$ cat src/rtl/instr_fetch_unit.sv
// Instruction fetch stage: owns the fetch PC, drives the instruction ROM and buffers
// {PC, instruction} pairs in a small prefetch FIFO for the decoder.
//
// Optional feature macro: IF_ADDR_CHECK_EN
//   When defined, fetches outside [ROM_ORIGIN, ROM_ORIGIN+ROM_LENGTH) and misaligned
//   redirect targets halt fetching in a FAULT state until the next redirect or reset.
//   When undefined, there is no FAULT state and oIF_FAULT is tied low.
//
// Ports:
//   iIF_CLK       clock, rising edge
//   iIF_RSTn      asynchronous active-low reset
//   iIF_REDIRECT  flush FIFO and restart fetch at iIF_TARGET
//   iIF_TARGET    redirect byte address
//   oIF_ROM_CE    ROM chip enable (high on every issuing cycle)
//   oIF_ROM_RD    ROM read enable, identical to oIF_ROM_CE
//   oIF_ROM_ADDR  ROM byte address (current fetch PC)
//   iIF_ROM_DATA  ROM read data, combinational from oIF_ROM_ADDR
//   oIF_VALID     FIFO head holds an instruction
//   iIF_READY     decoder accepts the head this cycle
//   oIF_INSTR     head instruction word
//   oIF_PC        head instruction byte address
//   oIF_FAULT     fetch halted on a bad address
module instr_fetch_unit #(
  parameter logic [31:0] RESET_PC   = 32'h0,
  parameter int unsigned FIFO_DEPTH = 4,
  parameter logic [31:0] ROM_ORIGIN = 32'h0,
  parameter logic [31:0] ROM_LENGTH = 32'h10000
) (
  input  logic        iIF_CLK,
  input  logic        iIF_RSTn,
  input  logic        iIF_REDIRECT,
  input  logic [31:0] iIF_TARGET,
  output logic        oIF_ROM_CE,
  output logic        oIF_ROM_RD,
  output logic [31:0] oIF_ROM_ADDR,
  input  logic [31:0] iIF_ROM_DATA,
  output logic        oIF_VALID,
  input  logic        iIF_READY,
  output logic [31:0] oIF_INSTR,
  output logic [31:0] oIF_PC,
  output logic        oIF_FAULT
);

  localparam int unsigned PtrW = (FIFO_DEPTH > 1) ? $clog2(FIFO_DEPTH) : 1;
  localparam int unsigned CntW = PtrW + 1;
  localparam logic [CntW-1:0] DepthCnt = CntW'(FIFO_DEPTH);

`ifdef IF_ADDR_CHECK_EN
  typedef enum logic [1:0] {StIdle, StRun, StFault} state_e;
`else
  typedef enum logic [0:0] {StIdle, StRun} state_e;
`endif

  state_e            state_q, state_d;
  logic [31:0]       fpc_q, fpc_d;
  logic [CntW-1:0]   cnt_q, cnt_d;
  logic [PtrW-1:0]   wptr_q, wptr_d;
  logic [PtrW-1:0]   rptr_q, rptr_d;

  logic [31:0]       pc_mem    [FIFO_DEPTH];
  logic [31:0]       instr_mem [FIFO_DEPTH];

  logic              addr_ok;
  logic              issue;
  logic              pop;

`ifdef IF_ADDR_CHECK_EN
  // 33-bit end address so a window reaching 2^32 does not wrap.
  localparam logic [32:0] RomEnd = {1'b0, ROM_ORIGIN} + {1'b0, ROM_LENGTH};
  assign addr_ok = (fpc_q >= ROM_ORIGIN) && ({1'b0, fpc_q} < RomEnd);
`else
  assign addr_ok = 1'b1;
`endif

  // No same-cycle pop credit: a full FIFO stalls issue even if the head leaves this edge.
  assign issue = (state_q == StRun) && (cnt_q < DepthCnt) && !iIF_REDIRECT && addr_ok;
  assign pop   = (cnt_q != '0) && iIF_READY;

  always_comb begin
    state_d = state_q;
    fpc_d   = fpc_q;
    cnt_d   = cnt_q;
    wptr_d  = wptr_q;
    rptr_d  = rptr_q;
    if (iIF_REDIRECT) begin
      // Redirect wins over push and pop; low target bits are dropped.
      cnt_d   = '0;
      wptr_d  = '0;
      rptr_d  = '0;
      fpc_d   = iIF_TARGET & 32'hFFFF_FFFC;
      state_d = StRun;
`ifdef IF_ADDR_CHECK_EN
      if (iIF_TARGET[1:0] != 2'b00) state_d = StFault;
`endif
    end else begin
      if (issue) begin
        wptr_d = wptr_q + 1'b1;
        fpc_d  = fpc_q + 32'd4;
      end
      if (pop) rptr_d = rptr_q + 1'b1;
      case ({issue, pop})
        2'b10:   cnt_d = cnt_q + 1'b1;
        2'b01:   cnt_d = cnt_q - 1'b1;
        default: ;
      endcase
      unique case (state_q)
        StIdle:  state_d = StRun;
`ifdef IF_ADDR_CHECK_EN
        StRun:   if (!addr_ok) state_d = StFault;
`endif
        default: ;
      endcase
    end
  end

  always_ff @(posedge iIF_CLK or negedge iIF_RSTn) begin
    if (!iIF_RSTn) begin
      state_q <= StIdle;
      fpc_q   <= RESET_PC & 32'hFFFF_FFFC;
      cnt_q   <= '0;
      wptr_q  <= '0;
      rptr_q  <= '0;
    end else begin
      state_q <= state_d;
      fpc_q   <= fpc_d;
      cnt_q   <= cnt_d;
      wptr_q  <= wptr_d;
      rptr_q  <= rptr_d;
    end
  end

  // Storage needs no reset: entries are only observed while count says they are live.
  always_ff @(posedge iIF_CLK) begin
    if (issue) begin
      pc_mem[wptr_q]    <= fpc_q;
      instr_mem[wptr_q] <= iIF_ROM_DATA;
    end
  end

  assign oIF_ROM_CE   = issue;
  assign oIF_ROM_RD   = issue;
  assign oIF_ROM_ADDR = fpc_q;
  assign oIF_VALID    = (cnt_q != '0);
  assign oIF_PC       = pc_mem[rptr_q];
  assign oIF_INSTR    = instr_mem[rptr_q];
`ifdef IF_ADDR_CHECK_EN
  assign oIF_FAULT    = (state_q == StFault);
`else
  assign oIF_FAULT    = 1'b0;
`endif

endmodule

$ cat config.mk
export PLATFORM = asap7
export DESIGN_NAME = instr_fetch_unit
export DESIGN_NICKNAME = d
export VERILOG_FILES = /design/src/rtl/instr_fetch_unit.sv
export SDC_FILE = /design/constraint.sdc
export NUM_CORES = 1
export LEC_CHECK = 0
export BUFFER_PORTS_ARGS = -buffer_cell BUFx2_ASAP7_75t_R
export CELL_PAD_IN_SITES_DETAIL_PLACEMENT = 0
export CELL_PAD_IN_SITES_GLOBAL_PLACEMENT = 1
export CORE_MARGIN = 2.5
export CORE_UTILIZATION = 45
export CORNER = BC
export DETAILED_ROUTE_END_ITERATION = 10
export PLACE_DENSITY = 0.79
export SLEW_MARGIN = 0
export SYNTH_ARGS = -nofsm -noshare
export SYNTH_HDL_FRONTEND = slang
export SYNTH_SLANG_ARGS = --single-unit
$ cat constraint.sdc
# times in ps, capacitances in fF
create_clock -name iIF_CLK -period 280 [get_ports iIF_CLK]
set_clock_uncertainty 20 [all_clocks]
set_input_delay 42 -clock iIF_CLK [delete_from_list [all_inputs] [get_ports iIF_CLK]]
set_output_delay 42 -clock iIF_CLK [all_outputs]
set_load 2 [all_outputs]
$ cat asap7_excerpts/config.mk
# Some lines of asap7/config.mk
# The design's config.mk overrides what is set with ?=.
export DONT_USE_CELLS          = *x1p*_ASAP7* *xp*_ASAP7*
export DONT_USE_CELLS          += SDF* ICG*
export IO_PLACER_H             ?= M4
export IO_PLACER_V             ?= M5
export PLACE_DENSITY ?= 0.60
export MIN_ROUTING_LAYER       ?= M2
export MIN_CLK_ROUTING_LAYER   ?= M4
export MAX_ROUTING_LAYER       ?= M7
$ cat asap7_excerpts/tech.lef
# Some lines of asap7/lef/asap7_tech_1x_201209.lef
LAYER M1
  TYPE ROUTING ;
  DIRECTION VERTICAL ;
  PITCH 0.036 ;
  WIDTH 0.018 ;
END M1
LAYER M2
  TYPE ROUTING ;
  DIRECTION HORIZONTAL ;
  WIDTH 0.018 ;
  PITCH 0.045 0.036 ;
END M2
LAYER M3
  TYPE ROUTING ;
  DIRECTION VERTICAL ;
  PITCH 0.036 ;
  WIDTH 0.018 ;
END M3
LAYER M4
  TYPE ROUTING ;
  DIRECTION HORIZONTAL ;
  PITCH 0.048 ;
  WIDTH 0.024 ;
END M4
LAYER M5
  TYPE ROUTING ;
  DIRECTION VERTICAL ;
  PITCH 0.048 ;
  WIDTH 0.024 ;
END M5
LAYER M6
  TYPE ROUTING ;
  DIRECTION HORIZONTAL ;
  PITCH 0.064 ;
  WIDTH 0.032 ;
END M6
LAYER M7
  TYPE ROUTING ;
  DIRECTION VERTICAL ;
  PITCH 0.064 ;
  WIDTH 0.032 ;
  TYPE ROUTING ;
  DIRECTION VERTICAL ;
END M7
# Some lines of asap7/lef/asap7sc7p5t_28_R_1x_220121a.lef
SITE asap7sc7p5t
  CLASS CORE ;
  SIZE 0.054 BY 0.270 ;
END asap7sc7p5t
$ cat asap7_excerpts/setRC.tcl
# Some lines of asap7/setRC.tcl
# Resistance in kohm and capacitance in fF, per um of wire. Final timing uses extracted values instead.
set_layer_rc -layer M2 -resistance 4.62311E-02 -capacitance 1.84542E-01
set_layer_rc -layer M3 -resistance 3.63251E-02 -capacitance 1.53955E-01
set_layer_rc -layer M4 -resistance 2.03083E-02 -capacitance 1.89434E-01
set_layer_rc -layer M5 -resistance 1.93005E-02 -capacitance 1.71593E-01
set_layer_rc -layer M6 -resistance 1.18619E-02 -capacitance 1.76146E-01
set_layer_rc -layer M7 -resistance 1.25311E-02 -capacitance 1.47030E-01
set_wire_rc -signal -resistance 3.23151E-02 -capacitance 1.73323E-01
set_wire_rc -clock -resistance 5.13971E-02 -capacitance 1.44549E-01
$ cat asap7_excerpts/cells.lib
/* Excerpt of the cell library that the flow read, with its values unchanged. Cells: for some kinds
   of gate, the type with the most total area after synthesis (run 1). Some cells of the worst setup
   path after synthesis (run 1) are included. Some of that path's arcs have their delay table, with
   only the index points near the path's slews and loads. Where several tables fit an arc's edges,
   the slowest sets its delay; tables that set no delay on this path are left out. The other tables
   are samples, cut to their first index points. Units and nominal conditions, the same in each
   file, are given once. Everything else is left out. */
/* asap7/lib/NLDM/asap7sc7p5t_AO_RVT_FF_nldm_211120.lib.gz */
library (asap7sc7p5t_AO_RVT_FF_nldm_211120) {
  delay_model : table_lookup;
  capacitive_load_unit (1,ff);
  leakage_power_unit : "1pW";
  time_unit : "1ps";
  voltage_unit : "1V";
  nom_temperature : 0;
  nom_voltage : 0.77;
  operating_conditions (PVT_0P77V_0C) {
    process : 1;
    temperature : 0;
    voltage : 0.77;
  }
  power_lut_template (power_template_7x7_x1) {
    variable_1 : input_transition_time;
    variable_2 : total_output_net_capacitance;
  }
  cell (AO21x1_ASAP7_75t_R) {
    area : 0.08748;
    leakage_power () {
      value : 82.0151;
    }
    pin (Y) {
      direction : output;
      function : "(A1 * A2) + (B)";
      internal_power () {
        related_pin : "B";
        when : "(!A1 * !A2)";
        rise_power (power_template_7x7_x1) {
          index_1 ("5, 10, 20");
          index_2 ("0.72, 1.44, 2.88");
          values ( \
            "0.124563, 0.130423, 0.135505", \
            "0.118582, 0.123404, 0.128664", \
            "0.11508, 0.119451, 0.125006" \
          );
        }
      }
    }
    pin (A1) {
      direction : input;
      capacitance : 0.620008;
      rise_capacitance : 0.620008;
      fall_capacitance : 0.611597;
    }
    pin (A2) {
      direction : input;
      capacitance : 0.634173;
      rise_capacitance : 0.634173;
      fall_capacitance : 0.634001;
    }
    pin (B) {
      direction : input;
      capacitance : 0.634463;
      rise_capacitance : 0.626818;
      fall_capacitance : 0.634463;
    }
  }
}
/* asap7/lib/NLDM/asap7sc7p5t_INVBUF_RVT_FF_nldm_220122.lib.gz */
library (asap7sc7p5t_INVBUF_RVT_FF_nldm_211120) {
  lu_table_template (delay_template_7x7_x1) {
    variable_1 : input_net_transition;
    variable_2 : total_output_net_capacitance;
  }
  cell (BUFx2_ASAP7_75t_R) {
    area : 0.0729;
    pin (Y) {
      direction : output;
      function : "A";
      timing () {
        related_pin : "A";
        timing_sense : positive_unate;
        timing_type : combinational;
        cell_fall (delay_template_7x7_x1) {
          index_1 ("5, 10, 20");
          index_2 ("5.76, 11.52");
          values ( \
            "19.421, 26.363", \
            "21.0313, 27.9712", \
            "24.1683, 31.066" \
          );
        }
      }
    }
    pin (A) {
      direction : input;
      capacitance : 0.577042;
      rise_capacitance : 0.577042;
      fall_capacitance : 0.576706;
    }
  }
  cell (INVx1_ASAP7_75t_R) {
    area : 0.04374;
    pin (Y) {
      direction : output;
      function : "!A";
      timing () {
        related_pin : "A";
        timing_sense : negative_unate;
        timing_type : combinational;
        cell_fall (delay_template_7x7_x1) {
          index_1 ("20, 40");
          index_2 ("0.72, 1.44, 2.88");
          values ( \
            "7.4414, 10.1602, 14.3589", \
            "9.35102, 13.0167, 18.6943" \
          );
        }
      }
    }
    pin (A) {
      direction : input;
      capacitance : 0.683716;
      rise_capacitance : 0.683678;
      fall_capacitance : 0.683716;
    }
  }
}
/* asap7/lib/NLDM/asap7sc7p5t_OA_RVT_FF_nldm_211120.lib.gz */
library (asap7sc7p5t_OA_RVT_FF_nldm_211120) {
  cell (OA21x2_ASAP7_75t_R) {
    area : 0.10206;
    leakage_power () {
      value : 118.393;
    }
    pin (Y) {
      direction : output;
      function : "(A1 * B) + (A2 * B)";
    }
    pin (A1) {
      direction : input;
      capacitance : 0.618357;
      rise_capacitance : 0.61012;
      fall_capacitance : 0.618357;
    }
    pin (A2) {
      direction : input;
      capacitance : 0.64849;
      rise_capacitance : 0.64849;
      fall_capacitance : 0.648421;
    }
    pin (B) {
      direction : input;
      capacitance : 0.636321;
      rise_capacitance : 0.636321;
      fall_capacitance : 0.629252;
    }
  }
}
/* asap7/lib/NLDM/asap7sc7p5t_SIMPLE_RVT_FF_nldm_211120.lib.gz */
library (asap7sc7p5t_SIMPLE_RVT_FF_nldm_250407) {
  lu_table_template (delay_template_7x7) {
    variable_1 : input_net_transition;
    variable_2 : total_output_net_capacitance;
  }
  cell (AND4x1_ASAP7_75t_R) {
    area : 0.10206;
    pin (Y) {
      direction : output;
      function : "(A * B * C * D)";
      timing () {
        related_pin : "C";
        timing_sense : positive_unate;
        timing_type : combinational;
        cell_rise (delay_template_7x7) {
          index_1 ("40, 80");
          index_2 ("0.72, 1.44");
          values ( \
            "25.615, 28.5882", \
            "29.1102, 32.1489" \
          );
        }
      }
    }
    pin (A) {
      direction : input;
      capacitance : 0.65759;
      rise_capacitance : 0.656388;
      fall_capacitance : 0.65759;
    }
    pin (B) {
      direction : input;
      capacitance : 0.613859;
      rise_capacitance : 0.613859;
      fall_capacitance : 0.603316;
    }
    pin (C) {
      direction : input;
      capacitance : 0.612111;
      rise_capacitance : 0.612111;
      fall_capacitance : 0.600632;
    }
    pin (D) {
      direction : input;
      capacitance : 0.630056;
      rise_capacitance : 0.630056;
      fall_capacitance : 0.617848;
    }
  }
  cell (FAx1_ASAP7_75t_R) {
    area : 0.20412;
    pin (CON) {
      direction : output;
      function : "(!A * !B) + (!A * !CI) + (!B * !CI)";
      timing () {
        related_pin : "CI";
        timing_sense : negative_unate;
        timing_type : combinational;
        when : "(!A * B)";
        cell_rise (delay_template_7x7) {
          index_1 ("5, 10, 20");
          index_2 ("1.44, 2.88");
          values ( \
            "17.357, 24.9282", \
            "18.8075, 26.4331", \
            "21.8717, 29.5052" \
          );
        }
      }
    }
    pin (SN) {
      direction : output;
      function : "(A * B * !CI) + (A * !B * CI) + (!A * B * CI) + (!A * !B * !CI)";
    }
    pin (A) {
      direction : input;
      capacitance : 2.04328;
      rise_capacitance : 2.04328;
      fall_capacitance : 2.0414;
    }
    pin (B) {
      direction : input;
      capacitance : 2.24198;
      rise_capacitance : 2.23871;
      fall_capacitance : 2.24198;
    }
    pin (CI) {
      direction : input;
      capacitance : 1.65129;
      rise_capacitance : 1.64904;
      fall_capacitance : 1.65129;
    }
  }
  cell (NAND2x1_ASAP7_75t_R) {
    area : 0.08748;
    cell_leakage_power : 73.0228;
    leakage_power () {
      value : 73.0228;
    }
    pin (Y) {
      direction : output;
      function : "(!A) + (!B)";
    }
    pin (A) {
      direction : input;
      capacitance : 1.07898;
      rise_capacitance : 1.07898;
      fall_capacitance : 1.04531;
    }
    pin (B) {
      direction : input;
      capacitance : 1.08055;
      rise_capacitance : 1.07894;
      fall_capacitance : 1.08055;
    }
  }
  cell (NOR2x1_ASAP7_75t_R) {
    area : 0.08748;
    cell_leakage_power : 45.8729;
    leakage_power () {
      value : 45.8729;
    }
    pin (Y) {
      direction : output;
      function : "(!A * !B)";
      timing () {
        related_pin : "B";
        timing_sense : negative_unate;
        timing_type : combinational;
        cell_fall (delay_template_7x7) {
          index_1 ("5, 10, 20");
          index_2 ("0.72, 1.44, 2.88");
          values ( \
            "5.76459, 7.58798, 11.061", \
            "7.09374, 9.07232, 12.5792", \
            "8.81029, 11.4265, 15.6103" \
          );
        }
      }
    }
    pin (A) {
      direction : input;
      capacitance : 1.08944;
      rise_capacitance : 1.05275;
      fall_capacitance : 1.08944;
    }
    pin (B) {
      direction : input;
      capacitance : 1.10419;
      rise_capacitance : 1.10419;
      fall_capacitance : 1.10223;
    }
  }
  cell (OR3x1_ASAP7_75t_R) {
    area : 0.08748;
    pin (Y) {
      direction : output;
      function : "(A) + (B) + (C)";
      timing () {
        related_pin : "B";
        timing_sense : positive_unate;
        timing_type : combinational;
        cell_fall (delay_template_7x7) {
          index_1 ("10, 20");
          index_2 ("0.72, 1.44");
          values ( \
            "20.2748, 22.8326", \
            "22.4748, 25.0305" \
          );
        }
      }
    }
    pin (A) {
      direction : input;
      capacitance : 0.653695;
      rise_capacitance : 0.653695;
      fall_capacitance : 0.652467;
    }
    pin (B) {
      direction : input;
      capacitance : 0.613187;
      rise_capacitance : 0.60146;
      fall_capacitance : 0.613187;
    }
    pin (C) {
      direction : input;
      capacitance : 0.646268;
      rise_capacitance : 0.633163;
      fall_capacitance : 0.646268;
    }
  }
}
/* asap7/lib/NLDM/asap7sc7p5t_SEQ_RVT_FF_nldm_220123.lib */
library (asap7sc7p5t_SEQ_RVT_FF_nldm_220123) {
  lu_table_template (delay_template_7x7) {
    variable_1 : input_net_transition;
    variable_2 : total_output_net_capacitance;
  }
  power_lut_template (passive_power_template_7x1) {
    variable_1 : input_transition_time;
  }
  cell (DFFASRHQNx1_ASAP7_75t_R) {
    area : 0.37908;
    pin (QN) {
      direction : output;
      function : "IQN";
      timing () {
        related_pin : "CLK";
        timing_sense : non_unate;
        timing_type : rising_edge;
        cell_rise (delay_template_7x7) {
          index_1 ("5, 10, 20");
          index_2 ("1.44, 2.88, 5.76");
          values ( \
            "40.4758, 46.3054, 55.9834", \
            "42.001, 47.8334, 57.5094", \
            "44.7092, 50.5411, 60.2201" \
          );
        }
      }
    }
    pin (CLK) {
      direction : input;
      capacitance : 0.503152;
      rise_capacitance : 0.503152;
      fall_capacitance : 0.502958;
    }
    pin (D) {
      direction : input;
      capacitance : 0.623429;
      rise_capacitance : 0.623429;
      fall_capacitance : 0.620511;
    }
    pin (RESETN) {
      direction : input;
      capacitance : 0.802909;
      rise_capacitance : 0.802909;
      fall_capacitance : 0.800303;
    }
    pin (SETN) {
      direction : input;
      capacitance : 1.16446;
      rise_capacitance : 1.16211;
      fall_capacitance : 1.16446;
    }
    ff (IQN,IQNN) {
      clear : "!SETN";
      clocked_on : "CLK";
      next_state : "!D";
      preset : "!RESETN";
    }
  }
  cell (DFFHQNx1_ASAP7_75t_R) {
    area : 0.2916;
    leakage_power () {
      value : 150.698;
    }
    pin (QN) {
      direction : output;
      function : "IQN";
    }
    pin (CLK) {
      direction : input;
      capacitance : 0.52201;
      rise_capacitance : 0.517449;
      fall_capacitance : 0.52201;
      internal_power () {
        when : "(!D * !QN)";
        fall_power (passive_power_template_7x1) {
          index_1 ("5, 10, 20");
          values ( \
            "0.729938, 0.724046, 0.718802" \
          );
        }
      }
    }
    pin (D) {
      direction : input;
      capacitance : 0.62135;
      rise_capacitance : 0.62135;
      fall_capacitance : 0.619256;
    }
    ff (IQN,IQNN) {
      clocked_on : "CLK";
      next_state : "!D";
    }
  }
}
# Cells and area after synthesis (run 1), for the excerpt's cell types
# synth_cells_by_type
cell,count,area_um2
DFFHQNx1,248,72.317
AO21x1,280,24.494
DFFASRHQNx1,38,14.405
NAND2x1,158,13.822
OA21x2,126,12.860
NOR2x1,136,11.897
BUFx2,121,8.821
INVx1,163,7.130
OR3x1,53,4.636
AND4x1,4,0.408
FAx1,1,0.204
other types (23),233,24.844
all cells,1561,195.839

# Cell delays on the worst setup path before layout (run 1)
# OpenSTA, ideal clock, no wires.
# synth_path_start
path_kind,flip-flop to flip-flop
launch_clk_at_ps,0.0
# synth_path_arcs
cell,arc,edges,in_slew_ps,fanout,load_fF,arc_delay_ps,t_out_ps
DFFASRHQNx1,CLK -> QN,rise -> rise,0.0,5,5.03,52.0,52.0
INVx1,A -> Y,rise -> fall,39.7,2,1.23,11.9,63.9
OR3x1,B -> Y,fall -> fall,14.8,1,0.69,21.2,85.1
BUFx3,A -> Y,fall -> fall,8.8,9,6.63,18.5,103.6
BUFx2,A -> Y,fall -> fall,14.2,10,8.21,25.3,128.9
AND2x2,A -> Y,fall -> fall,23.2,1,1.65,21.0,149.9
FAx1,CI -> CON,fall -> rise,8.1,3,2.30,22.8,172.7
AND4x1,C -> Y,rise -> rise,43.0,1,1.10,27.5,200.2
NOR2x1,B -> Y,rise -> fall,13.4,1,1.09,8.8,209.0
AOI21x1,A2 -> Y,fall -> rise,12.5,1,0.62,8.9,217.9
# synth_capture
arrival_time_ps,217.9
required_time_ps,244.8
path_slack_ps,26.9

==> impl_metrics.py, run 1 <==
metrics = {
    "drt": {
        "wl_m4_um": 583,
        "wl_m3_um": 2340,
        "vias": 15500,
        "drt_pre_antenna_iters": 4,
        "via_per_inst": 7.04,
        "drt_iter0_markers": 348,
        "totalWireLength_um": 5010,
        "wl_m2_um": 1930,
        "ant_nets": 0,
        "drt-wirelength-per-cell_um": 2.28,
        "drc_errors": 0,
    },
    "layout": {
        "drive_gt1_share_pct": 42.5,
        "areaGrowthSynthToFinish_pct": 25.6,
        "stdcell_count": 2197,
        "nets": 2086,
        "regArea_um2": 86.7,
        "num-fill-cells": 2214,
        "multi_input_comb_area_um2": 92.7,
        "final_common_cell": "BUFx2",
        "final_area_um2": 246,
        "final_cell_mix": "BUFx2 (382), AO21x1 (280), DFFHQNx1 (248), INVx1 (162), NAND2x1 (152)",
        "antenna_cells": 0,
    },
    "power": {
        "p_clk_share_pct": 17.4,
        "power.density_nw_per_um2": 34800,
        "p_switching_w": 0.00275,
        "p_sw_share_pct": 32.2,
        "seqPwrFrac_pct": 37.7,
        "comb_power_share_pct": 44.9,
        "power_leakage_nw": 153,
        "p_int_w": 0.00580,
        "ir_worst_vdd_uv": 17100,
    },
    "global_routing": {
        "grt_use_m4_pct": 3.30,
        "m3_usage_pct": 17.1,
        "overflow": 0,
        "m2_usage_pct": 19.5,
        "grt_pass1_vias": 14000,
        "grt_usage_pct": 8.59,
        "grt_pass1_wl_um": 7490,
        "grt_busiest_layer": "M2",
        "grt_max_degree": 64,
    },
    "sta": {
        "report.final.slew_viol_count": 0,
        "fin_ws_ps": -27.8,
        "finalSetupViolations": 62,
        "relSlewSlack_pct": 56.3,
        "fmax_ghz": 3.25,
        "rsz0062_at_grt": "true",
        "fin_crit_ps": 308,
        "worstMarginPinSlew_ps": 140,
        "post-route-period-util_pct": 110,
        "finalHoldViolations": 0,
    },
    "cts": {
        "cts_tree": "built",
        "clkLatencyLatePin_ps": 74,
        "path_clk_slew_ps": 13,
        "numClockSinks": 286,
        "numCtsBuffers": 36,
        "clockRootBuffer": "BUFx4",
        "clockBufferDepth": 3,
        "htreeDepth": 2,
    },
    "placement": {
        "dpl-instance-area_um2": 210,
        "numPortBuffers": 160,
        "place_inst": 1837,
        "place.gp.congestion": 0.547,
        "dp.final_hpwl_um": 3000,
    },
    "outcome": {
        "status": "complete, but fails checks",
        "violations": "setup timing",
    },
    "synth": {
        "syn_avg_cell_area_um2": 0.125,
        "synth_cells": 1561,
        "ys.flop_type": "DFFHQNx1",
        "syn_area_um2": 196,
        "ys_ff_latch": 286,
        "synth_seq_area_share_pct": 44.3,
        "synth_cell_types": 34,
        "yosysWarningCount": 1,
        "synthArstFlopShare_pct": 13.3,
    },
    "floorplanning": {
        "die_width_um": 25.9,
        "die_area_um2": 669,
        "initial_core_util_pct": 45.9,
        "die_height_um": 25.9,
        "pin_count": 168,
        "core_area_um2": 427,
        "row_count": 76,
    },
    "setup_path": {
        "cp.required_ps": 218,
        "crit_type": "reg -> out",
        "crit_path_end_kind": "primary output",
        "cp_max_fo": 8,
        "worstPathArrival_ps": 246,
        "startpoint_type": "flop",
    },
    "worst_hold_path": {
        "hold_class": "in -> async",
    },
    "run": {
        "maxCapViolations": 0,
    },
}
## Yosys cell counts (2+ instances only)
master	instances	area [um^2]
AO21x1	280	24.5
DFFHQNx1	248	72.3
INVx1	163	7.13
NAND2x1	158	13.8
NOR2x1	136	11.9
OA21x2	126	12.9
BUFx2	121	8.82
AND2x2	73	6.39
OA211x2	65	7.58
OR3x1	53	4.64
DFFASRHQNx1	38	14.4
OR2x2	16	1.40
AO32x1	10	1.17
OR5x1	9	1.05
AND3x1	8	0.700
AO221x1	8	1.17
OR4x1	8	0.816
OAI21x1	6	0.700
AO22x1	5	0.656
AND4x1	4	0.408
XNOR2x1	4	0.700
AOI21x1	3	0.350
BUFx6f	3	0.437
INVx2	3	0.175
XNOR2x2	3	0.481
AO222x2	2	0.350
## final cells by class
cell class                 count  share of cell area [%]
tap                          152                    1.80
tie                           44                   0.783
clock buffer                  60                    3.93
multi-input combinational    981                    37.7
inverter                     166                    2.98
clock inverter                 6                   0.184
timing repair buffer         502                    17.4
sequential                   286                    35.3
## routing by layer
layer | up-vias | part of all wire (%)
M3 | 963 | 47
M6 | 0 | 0
M7 | - | 0
M4 | 140 | 12
M1 | 6008 | -
M2 | 8357 | 39
M5 | 0 | 3.0
## worst max-delay path, stage by stage, from the launching register on
cell and delay [ps]:
DFFASRHQNx1 42, BUFx6f 21, BUFx12f 17, BUFx12f 18, NAND2x1 6, OA211x2 25, AO21x1 17, BUFx3 15
## through the flow
| stage | util, % | hold slack [ps] | TNS (ps) | setup slack [ps] | total power [W] |
|---|---|---|---|---|---|
| final | 57.6 | 3.92 | -1333 | -27.8 | 0.00855 |
| after detailed placement | 49.2 | 23.9 | 0 | 27.4 | 0.00653 |
| after floorplan | - | 5.10 | 0 | 26.9 | 0.00585 |
| after global routing | 57.6 | 0.267 | -2083 | -38.3 | 0.00884 |
| after global placement | 49.2 | 23.9 | 0 | 27.5 | 0.00651 |
| after CTS | 57.3 | 0.406 | -1436 | -28.5 | 0.00852 |
## worst paths after layout
kind / endpoint / depth (start not counted) / slack (ps) / start
min in group iIF_CLK: oIF_ROM_ADDR[20]$_DFFE_PN0P_ / 5 / 4 / iIF_TARGET[20]
worst min register to register: pc_mem[1][28]$_DFFE_PP_ / 2 / 25 / pc_mem[1][28]$_DFFE_PP_
worst min-delay path: oIF_ROM_ADDR[11]$_DFFE_PN0P_ / 4 / 4 / iIF_RSTn
worst max register to register: oIF_ROM_ADDR[23]$_DFFE_PN0P_ / 7 / 12 / oIF_ROM_ADDR[5]$_DFFE_PN0P_
worst max-delay path: oIF_PC[14] / 7 / -28 / rptr_q[0]$_DFFE_PN0P_
max in group asynchronous: cnt_q[1]$_DFFE_PN0P_ / 4 / 201 / iIF_RSTn
## registers in the layout, indices dropped and copies added (netlist names)
register and flops:
instr_mem 128, state_q 1, rptr_q 2, cnt_q 3, oIF_ROM_ADDR 30, wptr_q 2, pc_mem 120
## power groups by stage
stage | Sequential, W | Combinational, W | Clock (W)
final | 0.00322 | 0.00384 | 0.00149
after global routing | 0.00326 | 0.00403 | 0.00155
after CTS | 0.00321 | 0.00381 | 0.00150
after detailed placement | 0.00326 | 0.00327 | 0
after global placement | 0.00326 | 0.00325 | 0
after floorplan | 0.00322 | 0.00262 | 0
## cells by family after synthesis
| kind of cell | share of synthesized area [%] |
|---|---|
| AO/OA/AOI/OAI | 25.3 |
| XOR/XNOR | 0.603 |
| adder cells (fa/ha/maj) | 0.104 |
| buffers and inverters | 8.56 |
| flip-flops | 44.3 |
| other | 0.0447 |
| AND/OR/NAND/NOR | 21.1 |
## repair_timing
item | 4_1_cts | 5_1_grt
cloned | 12 | 3
gates resized for setup | 91 | 18
setup endpoints to repair | 64 | 64
hold buffers | 269 | 1
hold endpoints to repair | 200 | 1
setup buffers | 6 | 3
pin swaps | 2 | 9
Note: power is estimated with default switching activity, not from simulation.
==> inputs of run 2 (changes only) <==
BUFFER_PORTS_ARGS = default   (was -buffer_cell BUFx2_ASAP7_75t_R)
DONT_BUFFER_PORTS = 1   (was default)
PLACE_DENSITY = 0.75   (was 0.79)
==> impl_metrics.py, run 2 (synthesis gave the netlist of run 1 again) <==
metrics = {
    "layout": {
        "drive_gt1_share_pct": 41.5,
        "multi_input_comb_area_um2": 93.5,
        "areaGrowthSynthToFinish_pct": 20.2,
        "nets": 1972,
        "final_cell_mix": "BUFx2 (343), DFFHQNx1 (248), AO21x1 (233), INVx1 (163), NAND2x1 (150)",
        "num-fill-cells": 2272,
        "regArea_um2": 86.7,
        "final_common_cell": "BUFx2",
        "stdcell_count": 2078,
        "largest_register": "instr_mem",
        "antenna_cells": 0,
        "final_util_pct": 55.2,
        "largest_reg_flops": 128,
    },
    "placement": {
        "dp.final_hpwl_um": 2950,
        "numPortBuffers": 0,
        "place_ws_ps": 26.9,
        "place.gp.congestion": 0.530,
        "place_inst": 1673,
    },
    "power": {
        "power.density_nw_per_um2": 34200,
        "power_leakage_nw": 146,
        "ir_worst_vdd_uv": 9170,
    },
    "drt": {
        "totalWireLength_um": 4900,
        "drt_pre_antenna_iters": 4,
        "drt-wirelength-per-cell_um": 2.36,
        "via_per_inst": 7.11,
        "drt_iter0_markers": 293,
        "vias": 14800,
        "drc_errors": 0,
        "ant_nets": 0,
    },
    "cts": {
        "numClockSinks": 286,
        "numCtsBuffers": 36,
        "cts_tree": "built",
        "clockRootBuffer": "BUFx4",
        "htreeDepth": 2,
        "clkLatencyLatePin_ps": 71,
        "clockBufferDepth": 3,
        "path_clk_slew_ps": 11,
    },
    "sta": {
        "post-route-period-util_pct": 105,
        "fin_ws_ps": -15.3,
        "finalSetupViolations": 61,
        "report.final.slew_viol_count": 0,
        "rsz0062_at_grt": "true",
        "fin_crit_ps": 295,
        "fmax_ghz": 3.39,
        "worstMarginPinSlew_ps": 137,
        "relSlewSlack_pct": 57.3,
        "finalHoldViolations": 0,
    },
    "setup_path": {
        "cp_max_fo": 39,
        "crit_type": "reg -> out",
        "worstPathArrival_ps": 233,
        "critPathSlowestCell": "DFFASRHQNx1",
        "crit_path_end_kind": "primary output",
        "startpoint_type": "flop",
        "worstPathCellList": "BUFx6f -> BUFx12f -> NAND2x1 -> OA211x2 -> AO21x1",
        "cp.required_ps": 218,
        "slowest_delay_ps": 48,
    },
    "floorplanning": {
        "core_area_um2": 427,
        "die_width_um": 25.9,
        "pin_count": 168,
        "die_area_um2": 669,
        "initial_core_util_pct": 45.9,
        "die_height_um": 25.9,
        "row_count": 76,
    },
    "outcome": {
        "status": "complete, but fails checks",
        "violations": "setup timing",
    },
    "global_routing": {
        "grt_max_degree": 64,
        "grt_usage_pct": 8.55,
        "grt_pass1_vias": 13400,
        "grt_pass1_wl_um": 7360,
        "overflow": 0,
    },
    "run": {
        "maxCapViolations": 0,
    },
    "worst_hold_path": {
        "hold_class": "in -> reg",
    },
}
-- run 2: cell count changes in the layout (fill, tap and decap cells not counted), sizes merged --
cell	change
BUF	-114
INV	-5
-- run 2: critical path, delay by kind of cell, from the launching register on --
| family | cells | cell delay, ps |
|---|---|---|
| DFF | 1 | 48 |
| buffers and inverters | 2 | 40 |
| AOI/OAI and AO/OA | 2 | 37 |
| and+or+nand+nor | 1 | 18 |
-- run 2: metal layers --
metal  vias to the layer above  global-route usage (%)  wire length [um]
M6                           0                       0                 0
M3                         785                    17.5              2350
M5                           2                    2.24               181
M4                         149                    3.44               571
M2                        8063                    18.4              1800
M7                           -                       0                 0
M1                        5775                       -                 -
-- run 2: what timing repair did --
action,4_1_cts,5_1_grt
gates cloned,8,2
resized for setup,80,24
hold buffers,325,2
setup buffers,3,6
pin swaps,11,5
hold endpoints to repair,201,2
setup endpoints to repair,64,65
-- run 2: final cells by class --
| type | count | area share (%) |
|---|---|---|
| Clock buffer | 60 | 3.56 |
| Clock inverter | 1 | 0.0310 |
| Inverter | 166 | 3.10 |
| Multi-Input combinational cell | 981 | 39.7 |
| Sequential cell | 286 | 36.8 |
| Tap cell | 152 | 1.88 |
| Tie cell | 44 | 0.817 |
| Timing Repair Buffer | 388 | 14.0 |
-- run 2: metrics by stage --
stage          power (W)  hold slack (ps)  cell area (um^2)  TNS [ps]
3_5_place_dp     0.00617             10.5               198         0
6_report         0.00805             5.40               235      -415
3_3_place_gp     0.00615             9.96               198         0
2_1_floorplan    0.00585             5.10               198         0
4_1_cts          0.00804           0.0603               234      -745
5_1_grt          0.00834            0.182               235     -1101
-- run 2: worst paths after layout --
check | startpoint | end | slack (ps) | cells past startpoint
max in group asynchronous | iIF_RSTn | cnt_q[2]$_DFFE_PN0P_ | 199 | 4
min in group asynchronous | iIF_RSTn | oIF_ROM_ADDR[16]$_DFFE_PN0P_ | 10 | 4
worst min-delay path | iIF_ROM_DATA[20] | instr_mem[3][20]$_DFFE_PP_ | 5 | 5
worst max-delay path | rptr_q[0]$_DFFE_PN0P_ | oIF_INSTR[13] | -15 | 5
worst max register to register | oIF_ROM_ADDR[5]$_DFFE_PN0P_ | oIF_ROM_ADDR[22]$_DFFE_PN0P_ | 10 | 7
worst min register to register | pc_mem[1][30]$_DFFE_PP_ | pc_mem[1][30]$_DFFE_PP_ | 24 | 2
-- run 2: power breakdown --
part	internal, W	total, W	leakage, nW	switching, W
combinational	0.00192	0.00354	96.9	0.00163
clock	0.000728	0.00128	6.95	0.000556
sequential	0.00278	0.00322	41.9	0.000442
total	0.00543	0.00805	146	0.00262
==> inputs of run 3 (changes only) <==
RECOVER_POWER = 100   (was default)
==> impl_metrics.py, run 3 (synthesis gave the netlist of run 1 again) <==
metrics = {
    "setup_path": {
        "path_buf_inv": 2,
        "slowest_delay_ps": 48,
        "worstPathArrival_ps": 230,
        "startpoint_type": "flop",
        "crit_path_end_kind": "primary output",
        "cp_max_fo": 7,
        "critPathSlowestCell": "DFFASRHQNx1",
        "worstPathCellList": "BUFx6f -> BUFx24 -> NAND2x2 -> OA211x2 -> AO21x2",
        "path_delay_family": "flip-flops",
        "crit_type": "reg -> out",
        "cp.required_ps": 218,
    },
    "outcome": {
        "status": "complete, but fails checks",
        "violations": "setup timing",
    },
    "cts": {
        "numCtsBuffers": 36,
        "path_clk_slew_ps": 11,
        "numClockSinks": 286,
        "htreeDepth": 2,
        "clockBufferDepth": 3,
        "clkLatencyLatePin_ps": 71,
        "clockRootBuffer": "BUFx4",
        "cts_tree": "built",
    },
    "run": {
        "maxCapViolations": 0,
    },
    "floorplanning": {
        "die_width_um": 25.9,
        "pin_count": 168,
        "die_height_um": 25.9,
        "row_count": 76,
        "initial_core_util_pct": 45.9,
        "die_area_um2": 669,
        "core_area_um2": 427,
    },
    "placement": {
        "place_ws_ps": 26.9,
        "dp.final_hpwl_um": 2950,
        "place.gp.congestion": 0.530,
        "numPortBuffers": 0,
    },
    "global_routing": {
        "overflow": 0,
        "grt_pass1_wl_um": 7360,
        "grt_usage_pct": 8.55,
        "grt_pass1_vias": 13400,
        "grt_max_degree": 64,
    },
    "layout": {
        "antenna_cells": 0,
        "largest_reg_flops": 128,
        "final_cell_mix": "BUFx2 (362), DFFHQNx1 (248), AO21x1 (233), INVx1 (166), NAND2x1 (150)",
        "nets": 1972,
        "final_common_cell": "BUFx2",
        "drive_gt1_share_pct": 41.1,
        "final_util_pct": 55.0,
        "areaGrowthSynthToFinish_pct": 19.7,
        "largest_register": "instr_mem",
    },
    "power": {
        "ir_worst_vdd_uv": 9170,
        "power_leakage_nw": 144,
        "power.density_nw_per_um2": 34300,
        "p_total_w": 0.00805,
    },
    "sta": {
        "report.final.slew_viol_count": 0,
        "fmax_ghz": 3.43,
        "post-route-period-util_pct": 104,
        "relSlewSlack_pct": 50.6,
        "finalSetupViolations": 103,
        "fin_crit_ps": 292,
        "setup-tns-final_ps": -594,
        "fin_ws_ps": -12.0,
        "rsz0062_at_grt": "true",
        "worstMarginPinSlew_ps": 158,
        "fin_hold_ws_ps": 5.32,
        "finalHoldViolations": 0,
    },
    "drt": {
        "drt-wirelength-per-cell_um": 2.36,
        "drt_pre_antenna_iters": 4,
        "drc_errors": 0,
        "via_per_inst": 7.10,
        "totalWireLength_um": 4910,
        "ant_nets": 0,
        "drt_iter0_markers": 312,
        "vias": 14700,
    },
    "worst_hold_path": {
        "hold_class": "in -> reg",
    },
}
-- run 3: cell types whose count changed in the layout (fill, tap and decap cells not counted), moves of 2 or more --
cell | before | now
BUFx2 | 343 | 362
BUFx3 | 21 | 10
INVx1 | 163 | 166
OR3x2 | 2 | 0
BUFx6f | 23 | 14
INVx2 | 3 | 0
OR3x1 | 51 | 53
-- run 3: final cells by class --
type / instances / area [um^2]
Tie cell: 44 / 1.92
Inverter: 166 / 7.26
Tap cell: 152 / 4.43
Clock buffer: 60 / 8.38
Multi-Input combinational cell: 981 / 93.4
Clock inverter: 1 / 0.0729
Timing Repair Buffer: 388 / 32.3
Sequential cell: 286 / 86.7
Fill cell: 2286 / 192
-- run 3: timing repair --
item,CTS,global route
setup buffers,3,6
resized for setup,80,24
endpoints found under the hold margin,201,2
gates cloned,8,2
endpoints found under the setup margin,64,65
hold buffers,325,2
pin swaps,11,5
-- run 3: path summary, 6_finish.rpt --
kind                                    startpoint                            to  slack (ps)  cells past startpoint
setup reg to reg             wptr_q[0]$_DFFE_PN0P_    instr_mem[3][18]$_DFFE_PP_          -9                      6
setup / recovery             rptr_q[0]$_DFFE_PN0P_                    oIF_PC[13]         -12                      5
min in group asynchronous                 iIF_RSTn  oIF_ROM_ADDR[16]$_DFFE_PN0P_          11                      4
hold reg to reg            pc_mem[1][30]$_DFFE_PP_       pc_mem[1][30]$_DFFE_PP_          24                      2
max in group asynchronous                 iIF_RSTn             state_q$_DFF_PN0_         200                      4
hold / removal                    iIF_ROM_DATA[20]    instr_mem[3][20]$_DFFE_PP_           5                      5
-- run 3: worst min-delay path: cells and delay by family --
| kind | cells | cell delay, ps |
|---|---|---|
| buffers and inverters | 3 | 38 |
| and+or+nand+nor | 1 | 15 |
| AOI/OAI and AO/OA | 1 | 12 |
-- run 3: where the power goes --
part	internal (W)	switching, W	total [W]	leakage (nW)
combinational	0.00191	0.00163	0.00354	94.9
clock	0.000728	0.000557	0.00128	6.95
sequential	0.00278	0.000442	0.00322	41.9
total	0.00542	0.00262	0.00805	144
-- run 3: metrics by stage --
stage	instances	area, um^2
detailed placement	1673	198
floorplan	1603	198
global route	2078	235
finish	2078	235
CTS	2070	234
global placement	1673	198
-- run 3: layer usage --
metal | vias to the layer above | wire length [um] | share of wire, % | track usage (%)
M4 | 147 | 569 | 12 | 3.44
M6 | 0 | 0 | 0 | 0
M7 | - | 0 | 0 | 0
M2 | 8011 | 1810 | 37 | 18.4
M3 | 814 | 2350 | 48 | 17.5
M1 | 5775 | - | - | -
M5 | 2 | 180 | 3.7 | 2.24
